The PDK used here is IHP SG13G2 with a modified .lib file: the timing, capacitance and power values were changed, while the .lef, .gds and wire RC files are unchanged. All results below are for the modified .lib, and differ from what the original PDK gives.

===== src/rtl/game_flow_ctrl.sv =====
// Game flow controller: song select, countdown, note judgement and scoring,
// result freeze. Drives shift_load's song select and note delete.
module game_flow_ctrl #(
  parameter int TICK_DIV    = 25000000,
  parameter int COUNT_TICKS = 3,
  parameter int FLASH_CYC   = 12500000
) (
  input  logic        clk,
  input  logic        rst,
  input  logic        yellow_button,
  input  logic        red_button,
  input  logic        blue_button,
  input  logic        note_R_judge,
  input  logic        note_B_judge,
  input  logic [2:0]  offset,
  input  logic        finish,
  output logic [1:0]  song,
  output logic        delete,
  output logic [2:0]  state,
  output logic [1:0]  sel_song,
  output logic [2:0]  count_digit,
  output logic [1:0]  grade,
  output logic [15:0] score,
  output logic [7:0]  cur_combo,
  output logic [7:0]  max_combo,
  output logic [7:0]  miss_cnt
);

  localparam int TW = (TICK_DIV > 1) ? $clog2(TICK_DIV) : 1;
  localparam int FW = (FLASH_CYC > 1) ? $clog2(FLASH_CYC) : 1;

  typedef enum logic [2:0] {
    S_IDLE      = 3'd0,
    S_SELECT    = 3'd1,
    S_COUNTDOWN = 3'd2,
    S_PLAY      = 3'd3,
    S_RESULT    = 3'd4
  } state_t;

  state_t cur_st, nxt_st;

  logic          yellow_q, red_q, blue_q, finish_q;
  logic [2:0]    offset_q;
  logic [TW-1:0] tick_cnt;
  logic [FW-1:0] flash_cnt;
  logic          hit_lock;

  logic yellow_e, red_e, blue_e, finish_e;
  logic in_play, play_entry, wrap, press_ok, wrong_press, hit, passed, miss_ev, perfect;
  logic [16:0] score_sum;
  logic [15:0] score_next;
  logic [7:0]  combo_inc;

  assign yellow_e = yellow_button & ~yellow_q;
  assign red_e    = red_button    & ~red_q;
  assign blue_e   = blue_button   & ~blue_q;
  assign finish_e = finish        & ~finish_q;

  assign in_play    = (cur_st == S_PLAY);
  assign play_entry = (cur_st == S_COUNTDOWN) && (count_digit == 3'd0);
  assign wrap       = (offset_q == 3'd6) && (offset == 3'd0);
  assign perfect    = (offset >= 3'd2) && (offset <= 3'd4);

  // Presses are only judged while unlocked; a locked press is silently dropped.
  assign press_ok    = in_play & ~hit_lock & (red_e | blue_e);
  assign wrong_press = press_ok & ((red_e & blue_e) | (red_e & ~note_R_judge) | (blue_e & ~note_B_judge));
  assign hit         = press_ok & ~wrong_press;
  assign passed      = in_play & wrap & (note_R_judge | note_B_judge) & ~hit_lock & ~hit;
  assign miss_ev     = wrong_press | passed;

  assign score_sum  = {1'b0, score} + (perfect ? 17'd3 : 17'd1);
  assign score_next = score_sum[16] ? 16'hFFFF : score_sum[15:0];
  assign combo_inc  = (cur_combo == 8'hFF) ? 8'hFF : cur_combo + 8'd1;

  always_ff @(posedge clk or posedge rst) begin
    if (rst) cur_st <= S_IDLE;
    else     cur_st <= nxt_st;
  end

  always_comb begin
    nxt_st = cur_st;
    case (cur_st)
      S_IDLE:      if (yellow_e) nxt_st = S_SELECT;
      S_SELECT:    if (yellow_e) nxt_st = S_COUNTDOWN;
      S_COUNTDOWN: if (count_digit == 3'd0) nxt_st = S_PLAY;
      S_PLAY:      if (finish_e) nxt_st = S_RESULT;
      S_RESULT:    if (yellow_e) nxt_st = S_IDLE;
      default:     nxt_st = S_IDLE;
    endcase
  end

  always_comb begin
    state = cur_st;
    song  = '0;
    if (cur_st == S_PLAY) song = sel_song;
  end

  always_ff @(posedge clk or posedge rst) begin
    if (rst) begin
      yellow_q    <= 1'b0;
      red_q       <= 1'b0;
      blue_q      <= 1'b0;
      finish_q    <= 1'b0;
      offset_q    <= '0;
      sel_song    <= 2'd1;
      count_digit <= '0;
      tick_cnt    <= '0;
    end else begin
      yellow_q <= yellow_button;
      red_q    <= red_button;
      blue_q   <= blue_button;
      finish_q <= finish;
      offset_q <= offset;
      case (cur_st)
        S_IDLE: if (yellow_e) sel_song <= 2'd1;
        S_SELECT: begin
          if (yellow_e) begin
            count_digit <= 3'(COUNT_TICKS);
            tick_cnt    <= '0;
          end else if (red_e) begin
            sel_song <= (sel_song == 2'd3) ? 2'd1 : sel_song + 2'd1;
          end else if (blue_e) begin
            sel_song <= (sel_song == 2'd1) ? 2'd3 : sel_song - 2'd1;
          end
        end
        S_COUNTDOWN: begin
          if (tick_cnt == TW'(TICK_DIV - 1)) begin
            tick_cnt <= '0;
            if (count_digit != 3'd0) count_digit <= count_digit - 3'd1;
          end else begin
            tick_cnt <= tick_cnt + 1'b1;
          end
        end
        default: ;
      endcase
    end
  end

  always_ff @(posedge clk or posedge rst) begin
    if (rst) begin
      delete    <= 1'b0;
      grade     <= '0;
      flash_cnt <= '0;
      score     <= '0;
      cur_combo <= '0;
      max_combo <= '0;
      miss_cnt  <= '0;
      hit_lock  <= 1'b0;
    end else begin
      delete <= hit;
      if (play_entry) begin
        grade     <= '0;
        flash_cnt <= '0;
        score     <= '0;
        cur_combo <= '0;
        max_combo <= '0;
        miss_cnt  <= '0;
        hit_lock  <= 1'b0;
      end else if (hit) begin
        score     <= score_next;
        cur_combo <= combo_inc;
        if (combo_inc > max_combo) max_combo <= combo_inc;
        grade     <= perfect ? 2'd1 : 2'd2;
        flash_cnt <= FW'(FLASH_CYC - 1);
        hit_lock  <= 1'b1;
      end else begin
        if (miss_ev) begin
          miss_cnt  <= (miss_cnt == 8'hFF) ? 8'hFF : miss_cnt + 8'd1;
          cur_combo <= '0;
          grade     <= 2'd3;
          flash_cnt <= FW'(FLASH_CYC - 1);
        end else if (grade != 2'd0) begin
          if (flash_cnt == '0) grade <= '0;
          else                 flash_cnt <= flash_cnt - 1'b1;
        end
        if (wrap) hit_lock <= 1'b0;
      end
    end
  end

endmodule


===== config.mk =====
export PLATFORM = ihp-sg13g2
export DESIGN_NAME = game_flow_ctrl
export DESIGN_NICKNAME = d
export VERILOG_FILES = /design/src/rtl/game_flow_ctrl.sv
export SDC_FILE = /design/constraint.sdc
export NUM_CORES = 1
export LEC_CHECK = 0
export BUFFER_PORTS_ARGS = -buffer_cell sg13g2_buf_2
export CORE_MARGIN = 20
export CORE_UTILIZATION = 40
export CTS_CLUSTER_DIAMETER = 50
export DETAILED_ROUTE_END_ITERATION = 8
export GPL_TIMING_DRIVEN = 0
export LIB_FILES = /design/modified/sg13g2_stdcell_typ_1p20V_25C.lib
export PLACE_DENSITY_LB_ADDON = 0.3
export SETUP_SLACK_MARGIN = 0.5
export SKIP_CTS_REPAIR_TIMING = 1
export SLEW_MARGIN = 30
export SYNTH_ARGS = -nofsm -noshare
export SYNTH_HDL_FRONTEND = slang
export SYNTH_SLANG_ARGS = --single-unit

===== constraint.sdc =====
create_clock -name clk -period 4.45 [get_ports clk]
set_input_delay 0.89 -clock clk [delete_from_list [all_inputs] [get_ports clk]]
set_output_delay 0.89 -clock clk [all_outputs]
set_load 0.1 [all_outputs]

===== ihp-sg13g2_excerpts/config.mk =====
# Excerpt of ihp-sg13g2/config.mk
# A value set with ?= is a default, which the design's own settings replace.
export DONT_USE_CELLS += \
sg13g2_lgcp_1 \
sg13g2_sighold \
sg13g2_slgcp_1 \
sg13g2_dfrbp_2
export MIN_ROUTING_LAYER    ?= Metal2
export MAX_ROUTING_LAYER    ?= Metal5

===== ihp-sg13g2_excerpts/tech.lef =====
# Excerpt of ihp-sg13g2/lef/sg13g2_tech.lef
LAYER Metal1
  TYPE ROUTING ;
  DIRECTION HORIZONTAL ;
  PITCH 0.42 ;
  WIDTH 0.16 ;
END Metal1
LAYER Metal2
  TYPE ROUTING ;
  DIRECTION VERTICAL ;
  PITCH 0.48 ;
  WIDTH 0.20 ;
END Metal2
LAYER Metal3
  TYPE ROUTING ;
  DIRECTION HORIZONTAL ;
  PITCH 0.42 ;
  WIDTH 0.20 ;
END Metal3
LAYER Metal4
  TYPE ROUTING ;
  DIRECTION VERTICAL ;
  PITCH 0.48 ;
  WIDTH 0.20 ;
END Metal4
LAYER Metal5
  TYPE ROUTING ;
  DIRECTION HORIZONTAL ;
  PITCH 0.42 ;
  WIDTH 0.20 ;
END Metal5
# Excerpt of ihp-sg13g2/lef/sg13g2_stdcell.lef
SITE CoreSite
  CLASS CORE ;
  SIZE 0.48 BY 3.78 ;
END CoreSite

===== ihp-sg13g2_excerpts/setRC.tcl =====
# Excerpt of ihp-sg13g2/setRC.tcl
# kohm/um and pF/um, for estimates until the routed wires are extracted.
set_layer_rc -layer Metal2 -resistance 2.53519E-03 -capacitance 1.69121E-04
set_layer_rc -layer Metal3 -resistance 1.54329E-03 -capacitance 1.82832E-04
set_layer_rc -layer Metal4 -resistance 6.31424E-04 -capacitance 1.66454E-04
set_layer_rc -layer Metal5 -resistance 6.84051E-04 -capacitance 8.57431E-05
set_wire_rc -signal -resistance 2.07259E-03 -capacitance 1.73072E-04
set_wire_rc -clock -resistance 2.48603E-03 -capacitance 1.44812E-04

===== ihp-sg13g2_excerpts/modified/cells.lib =====
/* Modified .lib (not the original IHP SG13G2 values) */
/* An excerpt, not the whole library; the values are the modified ones that the flow read. It holds,
   for a selection of cell families, the type with the most total area after synthesis of run 1. It
   also covers part of the worst setup path after layout of run 1. Some of that path's arcs have
   their delay table, with only the index points near the path's slews and loads. Where several
   tables fit an arc's edges, the slowest sets its delay; tables that set no delay on this path are
   left out. The other tables are samples, cut to their first index points. Other cells, attributes
   and tables are omitted. */
/* /design/modified/sg13g2_stdcell_typ_1p20V_25C.lib (modified) */
library (sg13g2_stdcell_typ_1p20V_25C) {
  delay_model : table_lookup;
  capacitive_load_unit (1,pf);
  leakage_power_unit : "1pW";
  time_unit : "1ns";
  voltage_unit : "1V";
  nom_voltage : 1.2;
  power_lut_template (POWER_7x7ds1) {
    variable_1 : input_transition_time;
    variable_2 : total_output_net_capacitance;
  }
  lu_table_template (TIMING_DELAY_7x7ds1) {
    variable_1 : input_net_transition;
    variable_2 : total_output_net_capacitance;
  }
  power_lut_template (passive_POWER_7x1ds1) {
    variable_1 : input_transition_time;
  }
  cell (sg13g2_a21oi_1) {
    area : 9.072;
    cell_leakage_power : 176.295;
    pin (Y) {
      direction : "output";
      function : "!((A1*A2)+B1)";
      max_capacitance : 0.3;
      timing () {
        related_pin : "A1";
        timing_sense : negative_unate;
        timing_type : combinational;
        cell_rise (TIMING_DELAY_7x7ds1) {
          index_1 ("0.0966, 0.174");
          index_2 ("0.001, 0.0234");
          values ( \
            "0.0632036, 0.183711", \
            "0.0754608, 0.207453" \
          );
        }
      }
      internal_power () {
        related_pin : "B1";
        rise_power (POWER_7x7ds1) {
          index_1 ("0.0186, 0.0966, 0.174");
          index_2 ("0.001, 0.0234");
          values ( \
            "0.00343946, 0.0041257", \
            "0.00334829, 0.00374402", \
            "0.00358447, 0.00362661" \
          );
        }
      }
    }
    pin (A1) {
      direction : "input";
      capacitance : 0.00229058;
    }
    pin (A2) {
      direction : "input";
      capacitance : 0.00231761;
    }
    pin (B1) {
      direction : "input";
      capacitance : 0.0021875;
    }
  }
  cell (sg13g2_and2_1) {
    area : 9.072;
    cell_leakage_power : 101.831;
    pin (X) {
      direction : "output";
      function : "(A*B)";
      max_capacitance : 0.3;
      timing () {
        related_pin : "A";
        timing_sense : positive_unate;
        timing_type : combinational;
        cell_rise (TIMING_DELAY_7x7ds1) {
          index_1 ("0.0186, 0.0966, 0.174");
          index_2 ("0.001, 0.0234");
          values ( \
            "0.0444193, 0.0905049", \
            "0.0659864, 0.112724", \
            "0.0801394, 0.127431" \
          );
        }
      }
    }
    pin (A) {
      direction : "input";
      capacitance : 0.00221203;
    }
    pin (B) {
      direction : "input";
      capacitance : 0.00220642;
    }
  }
  cell (sg13g2_buf_1) {
    area : 7.2576;
    cell_leakage_power : 172.095;
    pin (X) {
      direction : "output";
      function : "A";
      max_capacitance : 0.3;
      timing () {
        related_pin : "A";
        timing_sense : positive_unate;
        timing_type : combinational;
        cell_rise (TIMING_DELAY_7x7ds1) {
          index_1 ("0.0186, 0.0966");
          index_2 ("0.001, 0.0234, 0.039");
          values ( \
            "0.0417488, 0.0968646, 0.133468", \
            "0.0696984, 0.125352, 0.162015" \
          );
        }
        cell_fall (TIMING_DELAY_7x7ds1) {
          index_1 ("0.0186, 0.0966, 0.174");
          index_2 ("0.0234, 0.039, 0.0648");
          values ( \
            "0.0906284, 0.11993, 0.168141", \
            "0.119394, 0.148751, 0.197001", \
            "0.13731, 0.166758, 0.215137" \
          );
        }
      }
    }
    pin (A) {
      direction : "input";
      capacitance : 0.002535;
    }
  }
  cell (sg13g2_buf_2) {
    area : 9.072;
    pin (X) {
      direction : "output";
      function : "A";
      max_capacitance : 0.6;
      timing () {
        related_pin : "A";
        timing_sense : positive_unate;
        timing_type : combinational;
        cell_fall (TIMING_DELAY_7x7ds1) {
          index_1 ("0.0186, 0.0966");
          index_2 ("0.001, 0.0468, 0.078");
          values ( \
            "0.0512801, 0.102957, 0.132473", \
            "0.0817561, 0.134525, 0.164112" \
          );
        }
      }
    }
    pin (A) {
      direction : "input";
      capacitance : 0.00293357;
    }
  }
  cell (sg13g2_dfrbpq_1) {
    area : 48.9888;
    cell_leakage_power : 592.199;
    pin (Q) {
      direction : "output";
      function : "IQ";
      max_capacitance : 0.3;
      timing () {
        related_pin : "CLK";
        timing_sense : non_unate;
        timing_type : rising_edge;
        cell_rise (TIMING_DELAY_7x7ds1) {
          index_1 ("0.0186, 0.0966, 0.174");
          index_2 ("0.001, 0.0234, 0.039");
          values ( \
            "0.103166, 0.146227, 0.174816", \
            "0.127963, 0.171403, 0.200068", \
            "0.144904, 0.188265, 0.216923" \
          );
        }
      }
    }
    pin (CLK) {
      direction : "input";
      capacitance : 0.00299125;
      internal_power () {
        rise_power (passive_POWER_7x1ds1) {
          index_1 ("0.0186, 0.0966");
          values ( \
            "0.013919, 0.0134322" \
          );
        }
      }
    }
    pin (D) {
      direction : "input";
      capacitance : 0.00153319;
    }
    pin (RESET_B) {
      direction : "input";
      capacitance : 0.00549359;
    }
    ff (IQ,IQN) {
      clear : "RESET_B'";
      clocked_on : "CLK";
      next_state : "D";
    }
  }
  cell (sg13g2_inv_1) {
    area : 5.4432;
    cell_leakage_power : 98.285;
    pin (Y) {
      direction : "output";
      function : "!(A)";
      max_capacitance : 0.3;
      timing () {
        related_pin : "A";
        timing_sense : negative_unate;
        timing_type : combinational;
        cell_rise (TIMING_DELAY_7x7ds1) {
          index_1 ("0.0186, 0.0966");
          index_2 ("0.001, 0.0234, 0.039");
          values ( \
            "0.0185082, 0.0764072, 0.115323", \
            "0.0358501, 0.114641, 0.155108" \
          );
        }
      }
    }
    pin (A) {
      direction : "input";
      capacitance : 0.0030395;
    }
  }
  cell (sg13g2_mux2_1) {
    area : 18.144;
    cell_leakage_power : 189.681;
    pin (X) {
      direction : "output";
      function : "(!S*A0)+(S*A1)";
      max_capacitance : 0.3;
      timing () {
        related_pin : "S";
        timing_sense : negative_unate;
        timing_type : combinational;
        when : "(A0 * !A1)";
        cell_rise (TIMING_DELAY_7x7ds1) {
          index_1 ("0.0966, 0.174, 0.3294");
          index_2 ("0.001, 0.0234, 0.039");
          values ( \
            "0.136954, 0.200752, 0.240954", \
            "0.156007, 0.219782, 0.25991", \
            "0.183051, 0.246884, 0.287069" \
          );
        }
      }
    }
    pin (A0) {
      direction : "input";
      capacitance : 0.00294738;
    }
    pin (A1) {
      direction : "input";
      capacitance : 0.00305769;
    }
    pin (S) {
      direction : "input";
      capacitance : 0.00535333;
    }
  }
  cell (sg13g2_nand2_1) {
    area : 7.2576;
    cell_leakage_power : 121.868;
    pin (Y) {
      direction : "output";
      function : "!(A*B)";
      max_capacitance : 0.3;
    }
    pin (A) {
      direction : "input";
      capacitance : 0.00317452;
    }
    pin (B) {
      direction : "input";
      capacitance : 0.00327593;
    }
  }
  cell (sg13g2_nand2b_1) {
    area : 9.072;
    pin (Y) {
      direction : "output";
      function : "!(!A_N*B)";
      max_capacitance : 0.3;
      timing () {
        related_pin : "B";
        timing_sense : negative_unate;
        timing_type : combinational;
        cell_fall (TIMING_DELAY_7x7ds1) {
          index_1 ("0.0186, 0.0966");
          index_2 ("0.001, 0.0234, 0.039");
          values ( \
            "0.0352055, 0.123231, 0.18271", \
            "0.0568873, 0.156208, 0.216548" \
          );
        }
      }
    }
    pin (A_N) {
      direction : "input";
      capacitance : 0.0024664;
    }
    pin (B) {
      direction : "input";
      capacitance : 0.00332791;
    }
  }
  cell (sg13g2_nor2_1) {
    area : 7.2576;
    cell_leakage_power : 63.8511;
    pin (Y) {
      direction : "output";
      function : "!(A+B)";
      max_capacitance : 0.3;
      timing () {
        related_pin : "A";
        timing_sense : negative_unate;
        timing_type : combinational;
        cell_rise (TIMING_DELAY_7x7ds1) {
          index_1 ("0.0186, 0.0966, 0.174");
          index_2 ("0.001, 0.0234, 0.039");
          values ( \
            "0.0281051, 0.115854, 0.176006", \
            "0.0439591, 0.136707, 0.197061", \
            "0.0525736, 0.154901, 0.216025" \
          );
        }
      }
    }
    pin (A) {
      direction : "input";
      capacitance : 0.00270621;
    }
    pin (B) {
      direction : "input";
      capacitance : 0.00259796;
    }
  }
  cell (sg13g2_o21ai_1) {
    area : 9.072;
    cell_leakage_power : 189.96;
    pin (Y) {
      direction : "output";
      function : "!((A1+A2)*B1)";
      max_capacitance : 0.3;
      timing () {
        related_pin : "A2";
        timing_sense : negative_unate;
        timing_type : combinational;
        cell_rise (TIMING_DELAY_7x7ds1) {
          index_1 ("0.0186, 0.0966");
          index_2 ("0.001, 0.0234, 0.039");
          values ( \
            "0.0526354, 0.194728, 0.291362", \
            "0.0791077, 0.226793, 0.323744" \
          );
        }
      }
      internal_power () {
        related_pin : "B1";
        rise_power (POWER_7x7ds1) {
          index_1 ("0.0186, 0.0966");
          index_2 ("0.001, 0.0234, 0.039");
          values ( \
            "0.00271004, 0.00353186, 0.00351966", \
            "0.00246462, 0.00315416, 0.00321652" \
          );
        }
      }
    }
    pin (A1) {
      direction : "input";
      capacitance : 0.00289953;
    }
    pin (A2) {
      direction : "input";
      capacitance : 0.00287292;
    }
    pin (B1) {
      direction : "input";
      capacitance : 0.00276028;
    }
  }
  cell (sg13g2_or2_1) {
    area : 9.072;
    cell_leakage_power : 88.4691;
    pin (X) {
      direction : "output";
      function : "(A+B)";
      max_capacitance : 0.3;
      timing () {
        related_pin : "A";
        timing_sense : positive_unate;
        timing_type : combinational;
        cell_rise (TIMING_DELAY_7x7ds1) {
          index_1 ("0.0186, 0.0966");
          index_2 ("0.001, 0.0234, 0.039");
          values ( \
            "0.0450934, 0.0978728, 0.132619", \
            "0.0748243, 0.128022, 0.162811" \
          );
        }
      }
    }
    pin (A) {
      direction : "input";
      capacitance : 0.00259219;
    }
    pin (B) {
      direction : "input";
      capacitance : 0.00241198;
    }
  }
  cell (sg13g2_xnor2_1) {
    area : 14.5152;
    cell_leakage_power : 204.505;
    pin (Y) {
      direction : "output";
      function : "!(A^B)";
      max_capacitance : 0.3;
      timing () {
        related_pin : "A";
        timing_sense : non_unate;
        timing_type : combinational;
        cell_rise (TIMING_DELAY_7x7ds1) {
          index_1 ("0.0186, 0.0966, 0.174");
          index_2 ("0.001, 0.0234, 0.039");
          values ( \
            "0.0391652, 0.134219, 0.19897", \
            "0.0589952, 0.15738, 0.222393", \
            "0.071314, 0.177384, 0.242959" \
          );
        }
      }
    }
    pin (A) {
      direction : "input";
      capacitance : 0.00590288;
    }
    pin (B) {
      direction : "input";
      capacitance : 0.00534273;
    }
  }
}

Results with the modified .lib:
-- Word level (Yosys, flattened, before mapping)
Index checks and enable logic that the tools add are counted.
- word-level logic and storage cells: 154
- register bits: 108
- output and inout port bits: 53
- $add $sub $neg: 8
- $lt $le $gt $ge: 3
- reductions and logical operators: 26
- bitwise logic cells: 29
- eq/ne operators: 21
- mux-type cells: 50
- operator list (kind ; count):
    $mux W24 ; 5
    $mux W8 ; 11
    $mux W25 ; 2
    $pmux W25 S2 ; 1
    $mux W16 ; 3
    $mux W2 ; 14
    $add A25 B1 Y25 const B ; 1
    $eq A25 B25 Y1 const B ; 1
    $logic_not A24 Y1 ; 1
    $mux W3 ; 8
    $sub A24 B1 Y24 const B ; 1
    $add A16 B2 Y17 ; 1
    $add A8 B1 Y8 const B ; 2
    $eq A8 B8 Y1 const B ; 2
    $and A1 B1 Y1 ; 15
    $pmux W3 S5 ; 1
    $ne A2 B2 Y1 const B ; 6
    $reduce_bool A2 Y1 ; 6
    $reduce_and A2 Y1 ; 5
    $logic_not A3 Y1 ; 3
    $not A1 Y1 ; 9
    $reduce_bool A3 Y1 ; 3
    $gt A8 B8 Y1 ; 1
    $reduce_and A4 Y1 ; 2
    other kinds (20) ; 33

-- Depth between registers and ports, before layout
Gate-level depths: netlist of run 1.
- depth in word-level cells: 14
- gate-level depth with buffers: 11
- gate-level depth less buffers: 8

-- Worst setup path after synthesis of run 1
OpenSTA, ideal clock, no wires.
- path type: register to output
- start: reg cur_st[0], in the netlist state[0]
- end: out song[0]
- setup slack: 2.536 ns
- data required time: 3.560 ns
- cell stages (with the launch flop): 4
- arrival time: 1.024 ns
- path buffers: 1
- cell sequence: dfrbpq_1 -> buf_4 -> nand3b_1 -> nor2_1
- longest elaborated chain between the ends: 2
- RTL lines (item ; line ; RTL):
    start, declared ; 40 ; state_t cur_st, nxt_st;
    start signal, assigned ; 77 ; else cur_st <= nxt_st;
    $eq A3 B2 Y1 ; 95 ; if (cur_st == S_PLAY) song = sel_song;
    $mux W2 ; 95 ;
    end, declared ; 17 ; output logic [1:0] song,
Every way passes these cells.

-- Worst setup path in the final report of run 1
- start: in red_button
- end: reg flash_cnt[19]
- longest elaborated chain between the ends: 13
- elaborated cells between the ends (all ways): 19
- those cells by class: eq/ne (1); mux (3); bitwise (13); reduce/logical (2)
- RTL lines (item ; line ; RTL):
    start, declared ; 11 ; input logic red_button,
    $and A1 B1 Y1 * ; 55 ; assign red_e = red_button & ~red_q;
    $and A1 B1 Y1 ; 66 ; assign wrong_press = press_ok & ((red_e & blue_e) | (red_e & ~note_R_judge) | (blue_e & ~note_B_judge));
    $or A1 B1 Y1 (2 in a row) ; 66 ;
    $and A1 B1 Y1 ; 66 ;
    $not A1 Y1 ; 67 ; assign hit = press_ok & ~wrong_press;
    $and A1 B1 Y1 ; 67 ;
    $not A1 Y1 ; 68 ; assign passed = in_play & wrap & (note_R_judge | note_B_judge) & ~hit_lock & ~hit;
    $and A1 B1 Y1 ; 68 ;
    $or A1 B1 Y1 ; 69 ; assign miss_ev = wrong_press | passed;
    $mux W24 ; 167 ; if (miss_ev) begin
    $mux W24 ; 159 ; end else if (hit) begin
    $mux W24 ; 151 ; if (play_entry) begin
    end signal, assigned ; 164 ; flash_cnt <= FW'(FLASH_CYC - 1);
    end signal, assigned ; 171 ; flash_cnt <= FW'(FLASH_CYC - 1);
    end signal, assigned ; 174 ; else flash_cnt <= flash_cnt - 1'b1;
    end, declared ; 45 ; logic [FW-1:0] flash_cnt;
Mark *: on every way between the ends. The rest lies on a longest branch, timed or not.
A chain may end at the register's enable or synchronous reset.

-- The excerpt's cells in the synthesized netlist of run 1
- cells by type (cell type ; count ; total area (um2)):
    dfrbpq_1 ; 108 ; 5290.8
    o21ai_1 ; 66 ; 598.8
    a21oi_1 ; 58 ; 526.2
    nor2_1 ; 64 ; 464.5
    nand2_1 ; 56 ; 406.4
    nand2b_1 ; 23 ; 208.7
    buf_1 ; 26 ; 188.7
    and2_1 ; 19 ; 172.4
    xnor2_1 ; 11 ; 159.7
    inv_1 ; 23 ; 125.2
    buf_2 ; 13 ; 117.9
    or2_1 ; 7 ; 63.5
    mux2_1 ; 3 ; 54.4
    types not in the excerpt (22) ; 212 ; 2414.7
    all cells ; 689 ; 10791.7

-- Worst setup path after layout of run 1, arc by arc
Extracted parasitics: loads include the wires, and delays are computed at the effective capacitance, not at the whole load.
- path type: input to register
- input arrival: 0.8900 ns
- arc by arc (cell type ; timing arc ; edge in and out ; wire delay to the input (ns) ; slew at the input (ns) ; output load (pF) ; cell delay (ns) ; output arrival (ns)):
    buf_2 ; A -> X ; rise -> rise ; 0.0001 ; 0.0002 ; 0.0106 ; 0.0520 ; 0.9421
    nand2b_1 ; B -> Y ; rise -> fall ; 0.0001 ; 0.0267 ; 0.0270 ; 0.1404 ; 1.0825
    mux2_1 ; S -> X ; fall -> rise ; 0.0003 ; 0.1509 ; 0.0050 ; 0.1618 ; 1.2445
    a21oi_1 ; B1 -> Y ; rise -> fall ; 0.0000 ; 0.0365 ; 0.0032 ; 0.0287 ; 1.2733
    o21ai_1 ; A2 -> Y ; fall -> rise ; 0.0000 ; 0.0482 ; 0.0052 ; 0.0894 ; 1.3627
    buf_1 ; A -> X ; rise -> rise ; 0.0000 ; 0.0795 ; 0.0350 ; 0.1457 ; 1.5084
    nand3_1 ; A -> Y ; rise -> fall ; 0.0007 ; 0.1244 ; 0.0167 ; 0.1704 ; 1.6795
    nand2b_1 ; A_N -> Y ; fall -> fall ; 0.0002 ; 0.1554 ; 0.0106 ; 0.1410 ; 1.8208
    buf_2 ; A -> X ; fall -> fall ; 0.0001 ; 0.0756 ; 0.0204 ; 0.0957 ; 1.9166
    buf_1 ; A -> X ; fall -> fall ; 0.0002 ; 0.0371 ; 0.0394 ; 0.1273 ; 2.0441
    a21oi_1 ; A1 -> Y ; fall -> rise ; 0.0006 ; 0.1067 ; 0.0044 ; 0.0830 ; 2.1278
    a21oi_1 ; B1 -> Y ; rise -> fall ; 0.0000 ; 0.0554 ; 0.0041 ; 0.0360 ; 2.1638
- arrival time: 2.1639 ns
- data required time: 4.6271 ns
- setup slack: 2.4633 ns

Results with the modified .lib:
==> metrics, run 1 <==
grt total ovfl=0; first-pass GRT wire length=35.7 mm; initial antenna violation count=0; Tap Count=0; post-DP HPWL=17.5 mm; Inserted Clock Buffers=17; Fmax=0.503 GHz; core box area=0.0260 mm^2; clock slew at the register clock pins of the worst setup and hold paths=0.02 ns; DRT antenna net count=0; top post-synthesis cells by area=dfrbpq_1, o21ai_1, a21oi_1; Post-Syn Area=0.0108 mm^2; largest net degree at the start of global routing=17; drt via density=6.63; Synth Register Bits=108; FP Rows=42; proportion of layout cells with a drive suffix above 1=13.2%; Comb power frac=27.9%; outcome=finished, violations left; reg2reg setup slack=2.96 ns; # clock sinks=108; CP arrival=2.16 ns; Initial Utilization=41.5%; multi-input logic area=0.00493 mm^2; reg-to-reg endpoint=flash_cnt[19]; Yosys top cell area share=49.0%; Avg Cell Area, Syn=15.7 um^2; Final Hold Viols=0; Worst-Skew Late Latency=0.26 ns; path depth of the worst reg2reg path=12; wire per inst=27.6 um; DRT iter0 DRCs=291; VDD IR max=12.1 mV; maxcap violations=0; Clk pwr share=19.8%; area leader, netlist=dfrbpq_1; Slew Limit Fails=0; Seq pwr share=52.3%; Post-Syn Instances=689; Pleak=899 nW; Tightest Hold Check Type=register to register; critical path endpoint category=register; nets=826; Commonest cells post-synth=dfrbpq_1, o21ai_1, nor2_1; Worst-Margin Slew=0.227 ns; failing checks=fanout limit; part of the cycle the worst path needs=44.6%; grt Metal4 use=0.317%; hold endpoint=count_digit[2]; internal power=2.90 mW; CTS tree=done; post-synthesis sequential area ratio=49.0%; setup TNS=0 ns; Critical Path Most Common Cell=a21oi_1; hold path startpoint=count_digit[2]; fillcell total=1554; area taken by flip-flops and latches=0.00529 mm^2; pins over their fanout limit=1; Max Root-Sink Buffers=2; worst hold stages=1; Pwr Density=329 mW/mm^2; area growth from synthesis to layout=15.4%; prevailing post-synth register cell=dfrbpq_1; antenna cells=0; Placer Congestion=0.495; worst path required time=4.63 ns; Syn. warnings=1; H-tree Lvls=4; Worst path slowest cell=nand3_1; vias in the first global route=5431; Clock Skews=0.00397 ns; cell chain of the critical path=buf_2 -> nand2b_1 -> mux2_1 -> a21oi_1 -> o21ai_1 -> buf_1 -> nand3_1 -> nand2b_1 -> buf_2 -> buf_1 -> a21oi_1 -> a21oi_1; Tot GR Track Use=7.26%; Sw Share=29.4%; Die H=204 um; io pins=64; root buf cell=buf_8; Metal3 Track Usage GR=10.4%; Die Width=204 um; First-pass DRT Iterations=4; top-count cell post-synth=dfrbpq_1; Vias=5420; Worst slew margin=91.0%; CP max FO=8; GR Layer Usage Metal2=19.4%; Total Power=4.10 mW; GR peak layer=Metal2; Synth cell types=35; kind of critical path=input pin to register; Worst path max stage delay=0.17 ns; RSZ-0062 raised after global routing=false; Post-Route WL=22.6 mm; CP Launch Type=input pin; RR Startpoint=state[0]; DRC=0; Psw=1.21 mW; Period minus WS final=1.99 ns; PortBufs=63; Synth Net Count=700; die area=0.0417 mm^2; setup violators final=0
-- area by class of cell --
cell class | instances | share of cell area [%]
clock buffer | 17 | 6.02
timing repair buffer | 107 | 7.15
sequential | 108 | 42.5
buffer | 47 | 3.54
clock inverter | 4 | 0.175
multi-input combinational | 510 | 39.6
inverter | 24 | 1.06
-- sequential cells by signal (all words and copies together) (netlist names), 8 cells and up --
| signal | flops |
|---|---|
| cur_combo | 8 |
| tick_cnt | 25 |
| miss_cnt | 8 |
| score | 16 |
| max_combo | 8 |
| flash_cnt | 24 |
-- power by group through the flow --
| stage | Combinational, mW | Sequential (mW) | Clock, mW |
|---|---|---|---|
| 2_1_floorplan | 0.540 | 2.47 | 0 |
| 3_3_place_gp | 1.08 | 2.16 | 0 |
| 3_5_place_dp | 1.14 | 2.16 | 0 |
| 4_1_cts | 1.15 | 2.15 | 0.823 |
| 5_1_grt | 1.22 | 2.17 | 0.860 |
| 6_report | 1.14 | 2.15 | 0.812 |
-- worst max-delay path, delay by kind of cell --
| kind | cells | cell delay, ns |
|---|---|---|
| simple gates | 3 | 0.45 |
| mux | 1 | 0.16 |
| compound gates | 4 | 0.24 |
| buf+inv | 4 | 0.43 |
-- metal layers --
metal | vias up | wire, um | part of all wire [%]
Metal1 | 2779 | - | -
Metal2 | 2512 | 12600 | 56
Metal3 | 127 | 9170 | 41
Metal4 | 2 | 778 | 3.4
Metal5 | - | 5 | 0.022
-- cells by family (layout without fill, tap and decap cells) --
logic type | Yosys count | count (layout) | share of synthesized area [%]
AO/OA/AOI/OAI | 165 | 165 | 15.3
buffers and inverters | 71 | 199 | 5.31
flip-flops | 108 | 108 | 49.0
multiplexers | 3 | 3 | 0.504
XOR/XNOR | 21 | 21 | 2.82
AND/OR/NAND/NOR | 321 | 321 | 27.0
-- placed cells by master (no fill, tap or decap), types with 10 or more instances in the layout --
cell type | netlist | routed
a21o_1 | 21 | 21
a21oi_1 | 58 | 58
a221oi_1 | 10 | 10
and2_1 | 19 | 19
and4_1 | 10 | 10
buf_1 | 26 | 70
buf_16 | 0 | 16
buf_2 | 13 | 76
dfrbpq_1 | 108 | 108
inv_1 | 23 | 27
nand2_1 | 56 | 56
nand2b_1 | 23 | 23
nand3_1 | 41 | 41
nand4_1 | 16 | 16
nor2_1 | 64 | 64
nor2b_1 | 11 | 11
nor3_1 | 33 | 33
nor4_1 | 14 | 14
o21ai_1 | 66 | 66
xnor2_1 | 11 | 11
xor2_1 | 10 | 10
-- per-stage QoR --
stage	instance area [um^2]	hold slack (ns)	setup WS (ns)	cells	utilization, %
6_report	12500	0.192	2.46	817	47.9
5_1_grt	12500	0.198	2.34	817	47.9
2_1_floorplan	10800	0.183	1.73	689	-
4_1_cts	12500	0.192	2.47	817	47.9
3_5_place_dp	11700	0.187	2.20	796	45.0
3_3_place_gp	11400	0.184	1.06	752	43.7
-- how the worst max path moves through the flow --
stage	startpoint	to	slack (ns)	cells after the start
2_1_floorplan	rst	blue_q	1.73	1
3_3_place_gp	rst	miss_cnt[4]	1.06	2
3_5_place_dp	red_button	flash_cnt[18]	2.20	12
4_1_cts	red_button	flash_cnt[18]	2.47	12
5_1_grt	red_button	flash_cnt[19]	2.34	12
6_report	red_button	flash_cnt[19]	2.46	12
Note: power is estimated with default switching activity, not from simulation.
==> run 2, diff against run 1 <==
==> constraint.sdc (replaced) <==
create_clock -name clk -period 1.8 [get_ports clk]
set_input_delay 0.36 -clock clk [delete_from_list [all_inputs] [get_ports clk]]
set_output_delay 0.36 -clock clk [all_outputs]
set_load 0.1 [all_outputs]
Results with the modified .lib:
==> run 2 against run 1 <==
The flow still finishes with violations (fanout limit). Core utilization rose by 2.8 points. Hold slack got worse by 0.020 ns. Final cell count up 5.1%. Register-to-register slack got worse by 2.5 ns. Critical path type is now register to register. Largest cell class unchanged.
==> metrics, run 2 (synthesized netlist as in run 1, its figures left out) <==
FP Rows=42; H-tree Lvls=4; setup violators final=0; Worst path max stage delay=0.15 ns; Vias=5629; # clock sinks=108; Worst-Skew Late Latency=0.26 ns; CP max FO=7; RSZ-0062 raised after global routing=true; Non-Filler Instances=859; reg2reg setup slack=0.48 ns; proportion of layout cells with a drive suffix above 1=19.8%; Die Width=204 um; post-DP HPWL=17.3 mm; kind of critical path=register to register; maxcap violations=0; pins over their fanout limit=1; RR Startpoint=cur_combo[2]; hold endpoint=finish_q; Tightest Hold Check Type=input pin to register; wire per inst=27.2 um; grt total ovfl=0; worst hold stages=1; Period minus WS final=1.32 ns; io pins=64; VDD IR max=8.46 mV; Slew Limit Fails=0; Tap Count=0; Worst-Margin Slew=0.238 ns; outcome=finished, violations left; worst path required time=1.98 ns; clock slew at the register clock pins of the worst setup and hold paths=0.03 ns; CP arrival=1.51 ns; CP Launch Type=register; failing checks=fanout limit; Total Power=10.6 mW; Placer Congestion=0.515; PortBufs=63; area growth from synthesis to layout=22.3%; Die H=204 um; hold path startpoint=finish; vias in the first global route=5506; Max Root-Sink Buffers=2; post-layout util=50.8%; setup TNS=0 ns; antenna cells=0; flip-flop count of the largest register after layout=25; core box area=0.0260 mm^2; drt via density=6.55; largest net degree at the start of global routing=17; Inserted Clock Buffers=17; Tot GR Track Use=7.26%; critical path endpoint category=register; Largest Register=tick_cnt; DRT iter0 DRCs=415; First-pass DRT Iterations=5; part of the cycle the worst path needs=73.5%; die area=0.0417 mm^2; reg-to-reg endpoint=max_combo[6]; Worst path slowest cell=nand4_1; nets=858; DRC=0; most frequent cells in the layout=dfrbpq_1, buf_2, buf_1; Pwr Density=803 mW/mm^2; DRT antenna net count=0; Clock Skews=0.00522 ns; biggest regs=tick_cnt x25, flash_cnt x24, score x16; path depth of the worst reg2reg path=13; commonest non-fill, non-tap cell in the layout=dfrbpq_1; Fmax=0.756 GHz; root buf cell=buf_8; Post-Route WL=23.4 mm; CTS tree=done; Final Hold Viols=0; Initial Utilization=41.5%; Worst slew margin=90.5%; placed insts=796; initial antenna violation count=0; cell chain of the critical path=buf_8 -> buf_16 -> buf_1 -> and3_1 -> buf_2 -> nand4_1 -> nand3b_1 -> a21o_1 -> nand3_1 -> a21oi_2 -> buf_1 -> nor3_2 -> a21o_1; first-pass GRT wire length=35.7 mm; Pleak=888 nW
[run 2: cell types whose count changed in the layout (fill, tap and decap cells not counted), moves of 9 or more]
cell,previous run,this run
buf_8,3,13
a21oi_2,2,19
buf_1,70,87
dfrbpq_2,0,9
a21oi_1,58,41
buf_2,76,88
dfrbpq_1,108,99
[run 2: worst max-delay path by stage]
stage | slack, ns | cells past startpoint | end | start
4_1_cts | 0.28 | 13 | score[13] | state[0]
3_5_place_dp | 0.05 | 12 | flash_cnt[20] | red_button
2_1_floorplan | 0.49 | 11 | max_combo[6] | cur_combo[2]
6_report | 0.48 | 13 | max_combo[6] | cur_combo[2]
3_3_place_gp | 0.17 | 11 | grade[0] | red_button
5_1_grt | 0.39 | 12 | max_combo[6] | cur_combo[2]
[run 2: layer usage]
layer / global-route usage (%) / up-vias / routed length (um)
Metal1: - / 2841 / -
Metal2: 18.9 / 2632 / 12800
Metal3: 10.8 / 156 / 9610
Metal4: 0.243 / 0 / 1010
Metal5: 0 / - / 0
[run 2: area by class of cell]
class / instances / area, um^2
buffer: 47 / 490
clock buffer: 27 / 822
sequential: 108 / 5310
timing repair buffer: 139 / 1340
fill: 1476 / 12800
multi-input combinational: 510 / 5070
clock inverter: 4 / 21.8
inverter: 24 / 142
[run 2: metrics by stage]
step / setup WS (ns) / cell area, um^2 / hold WS (ns)
2_1_floorplan: 0.489 / 10800 / 0.183
3_3_place_gp: 0.170 / 11400 / 0.184
3_5_place_dp: 0.0474 / 11700 / 0.186
4_1_cts: 0.275 / 12500 / 0.157
5_1_grt: 0.391 / 13200 / 0.143
6_report: 0.478 / 13200 / 0.173
[run 2: worst max-delay path: cells and delay by family, from the launching register on]
kind	cells	cell delay, ns
flops	1	0.13
buf+inv	5	0.40
simple gates	5	0.46
compound gates	3	0.26
[run 2: where the power goes]
part	internal, mW	switching (mW)	total [mW]
Combinational	1.18	2.01	3.19
Clock	1.31	0.764	2.08
Sequential	5.00	0.331	5.33
==> run 3, diff against run 2 <==
==> constraint.sdc (replaced) <==
create_clock -name clk -period 1.15 [get_ports clk]
set_input_delay 0.23 -clock clk [delete_from_list [all_inputs] [get_ports clk]]
set_output_delay 0.23 -clock clk [all_outputs]
set_load 0.1 [all_outputs]
Results with the modified .lib:
==> run 3 against run 2 <==
The run ends with fanout limit, setup timing unresolved. Hold slack got worse by 0.13 ns. Register-to-register slack got worse by 0.61 ns. Combinational power grew 120%. Core utilization rose by 12 points. Power up 80%. Critical path depth fell by 2. Cell area increased by 23%. First-iteration DRC count increased by 21%. Global-route usage about the same. Fmax rose by 2.9%. Clock power rose by 56%. Sequential share of layout area down 7.0 points. Largest cell class is now multi-input gates. Largest power group unchanged.
==> metrics, run 3 (synthesized netlist as in run 1, its figures left out) <==
outcome=finished, violations left; failing checks=fanout limit, setup timing; DRT iter0 DRCs=503; DRT antenna net count=0; Tightest Hold Check Type=input pin to register; Inserted Clock Buffers=17; Max Root-Sink Buffers=2; Tot GR Track Use=7.27%; Worst path slowest cell=nand4_1; proportion of layout cells with a drive suffix above 1=36.0%; antenna cells=0; multi-input logic area=0.00542 mm^2; CP max FO=8; worst slack, placed=-0.435 ns; Placer Congestion=0.506; Pleak=855 nW; PortBufs=63; Die H=204 um; Vias=6183; Tap Count=0; initial antenna violation count=0; FP Rows=42; Clock Skews=0.00680 ns; Worst-Skew Late Latency=0.26 ns; cell chain of the critical path=buf_2 -> buf_8 -> and4_1 -> a21oi_2 -> o21ai_1 -> nand4_1 -> nand3_1 -> a21oi_2 -> or4_1 -> buf_8 -> a21o_1; wire per inst=29.0 um; Worst-Margin Slew=0.234 ns; reg-to-reg endpoint=max_combo[2]; Final Hold Viols=0; first-pass GRT wire length=35.6 mm; post-layout util=62.5%; clock slew at the register clock pins of the worst setup and hold paths=0.03 ns; VDD IR max=27.4 mV; setup violators final=45; Initial Utilization=41.5%; Worst path max stage delay=0.17 ns; fillcell total=1235; largest net degree at the start of global routing=17; Slew Limit Fails=0; CP Capture Point=max_combo[2]; fin area=0.0163 mm^2; worst path required time=1.34 ns; drt via density=6.61; Final Worst Setup Slack=-0.136 ns; DRC=0; Largest Register=tick_cnt; root buf cell=buf_8; io pins=64; flip-flop count of the largest register after layout=25; most frequent cells in the layout=buf_1, o21ai_1, buf_8; CTS tree=done; commonest non-fill, non-tap cell in the layout=buf_1; kind of critical path=register to register; CP arrival=1.47 ns; biggest regs=tick_cnt x25, flash_cnt x24, score x16; Worst slew margin=90.7%; RSZ-0062 raised after global routing=true; grt total ovfl=0; path depth of the worst reg2reg path=11; reg2reg setup slack=-0.14 ns; Period minus WS final=1.29 ns; vias in the first global route=5346; area taken by flip-flops and latches=0.00539 mm^2; DP Area=0.0121 mm^2; Setup crit start=cur_combo[0]; maxcap violations=0; die area=0.0417 mm^2; # clock sinks=108; pins over their fanout limit=1; post-DP HPWL=17.6 mm; Post-Route WL=27.1 mm; First-pass DRT Iterations=4; Die Width=204 um; area growth from synthesis to layout=50.6%; core box area=0.0260 mm^2; H-tree Lvls=4; nets=937; critical path endpoint category=register; CP Launch Type=register; RR Startpoint=cur_combo[0]; part of the cycle the worst path needs=112%; Fmax=0.778 GHz; Pwr Density=1170 mW/mm^2
## run 3: final cells by class
class	instances	share of cell area (%)
clock buffer	25	4.97
buffer	47	4.81
inverter	24	1.05
multi-input combinational	510	33.4
clock inverter	4	0.134
sequential	108	33.2
timing repair buffer	218	22.5
## run 3: how the worst min path moves through the flow
stage	startpoint	endpoint	slack (ns)	cells past startpoint
after detailed placement	count_digit[2]	count_digit[2]	0.19	1
after floorplan	flash_cnt[20]	flash_cnt[20]	0.18	2
after global placement	count_digit[2]	count_digit[2]	0.18	1
after global routing	finish	finish_q	0.02	1
after CTS	finish	finish_q	0.03	1
final	finish	finish_q	0.04	1
## run 3: worst max-delay path: cells and delay by family, from the launching register on
kind,cells,cell delay [ns]
flops,1,0.14
simple gates,4,0.52
buf+inv,3,0.23
compound gates,4,0.31
## run 3: metrics by stage
stage | setup TNS [ns] | instances | hold slack (ns) | total power [mW]
final | -2.77 | 936 | 0.0445 | 19.1
after global routing | -6.06 | 936 | 0.0239 | 19.7
after CTS | -18.20 | 825 | 0.0270 | 16.4
after floorplan | -2.30 | 689 | 0.180 | 12.0
after detailed placement | -17.28 | 796 | 0.186 | 13.2
after global placement | -8.24 | 752 | 0.182 | 12.9
## run 3: layer usage
layer,GRT usage (%),part of all wire (%),routed length (um)
Metal2,19.0,56,15200
Metal5,0,0,0
Metal3,10.9,39,10600
Metal4,0.0951,5.1,1370
## run 3: power by group
group / total [mW] / switching (mW) / internal [mW]
Clock: 3.25 / 1.21 / 2.04
Sequential: 8.65 / 0.723 / 7.93
Combinational: 7.17 / 3.59 / 3.59
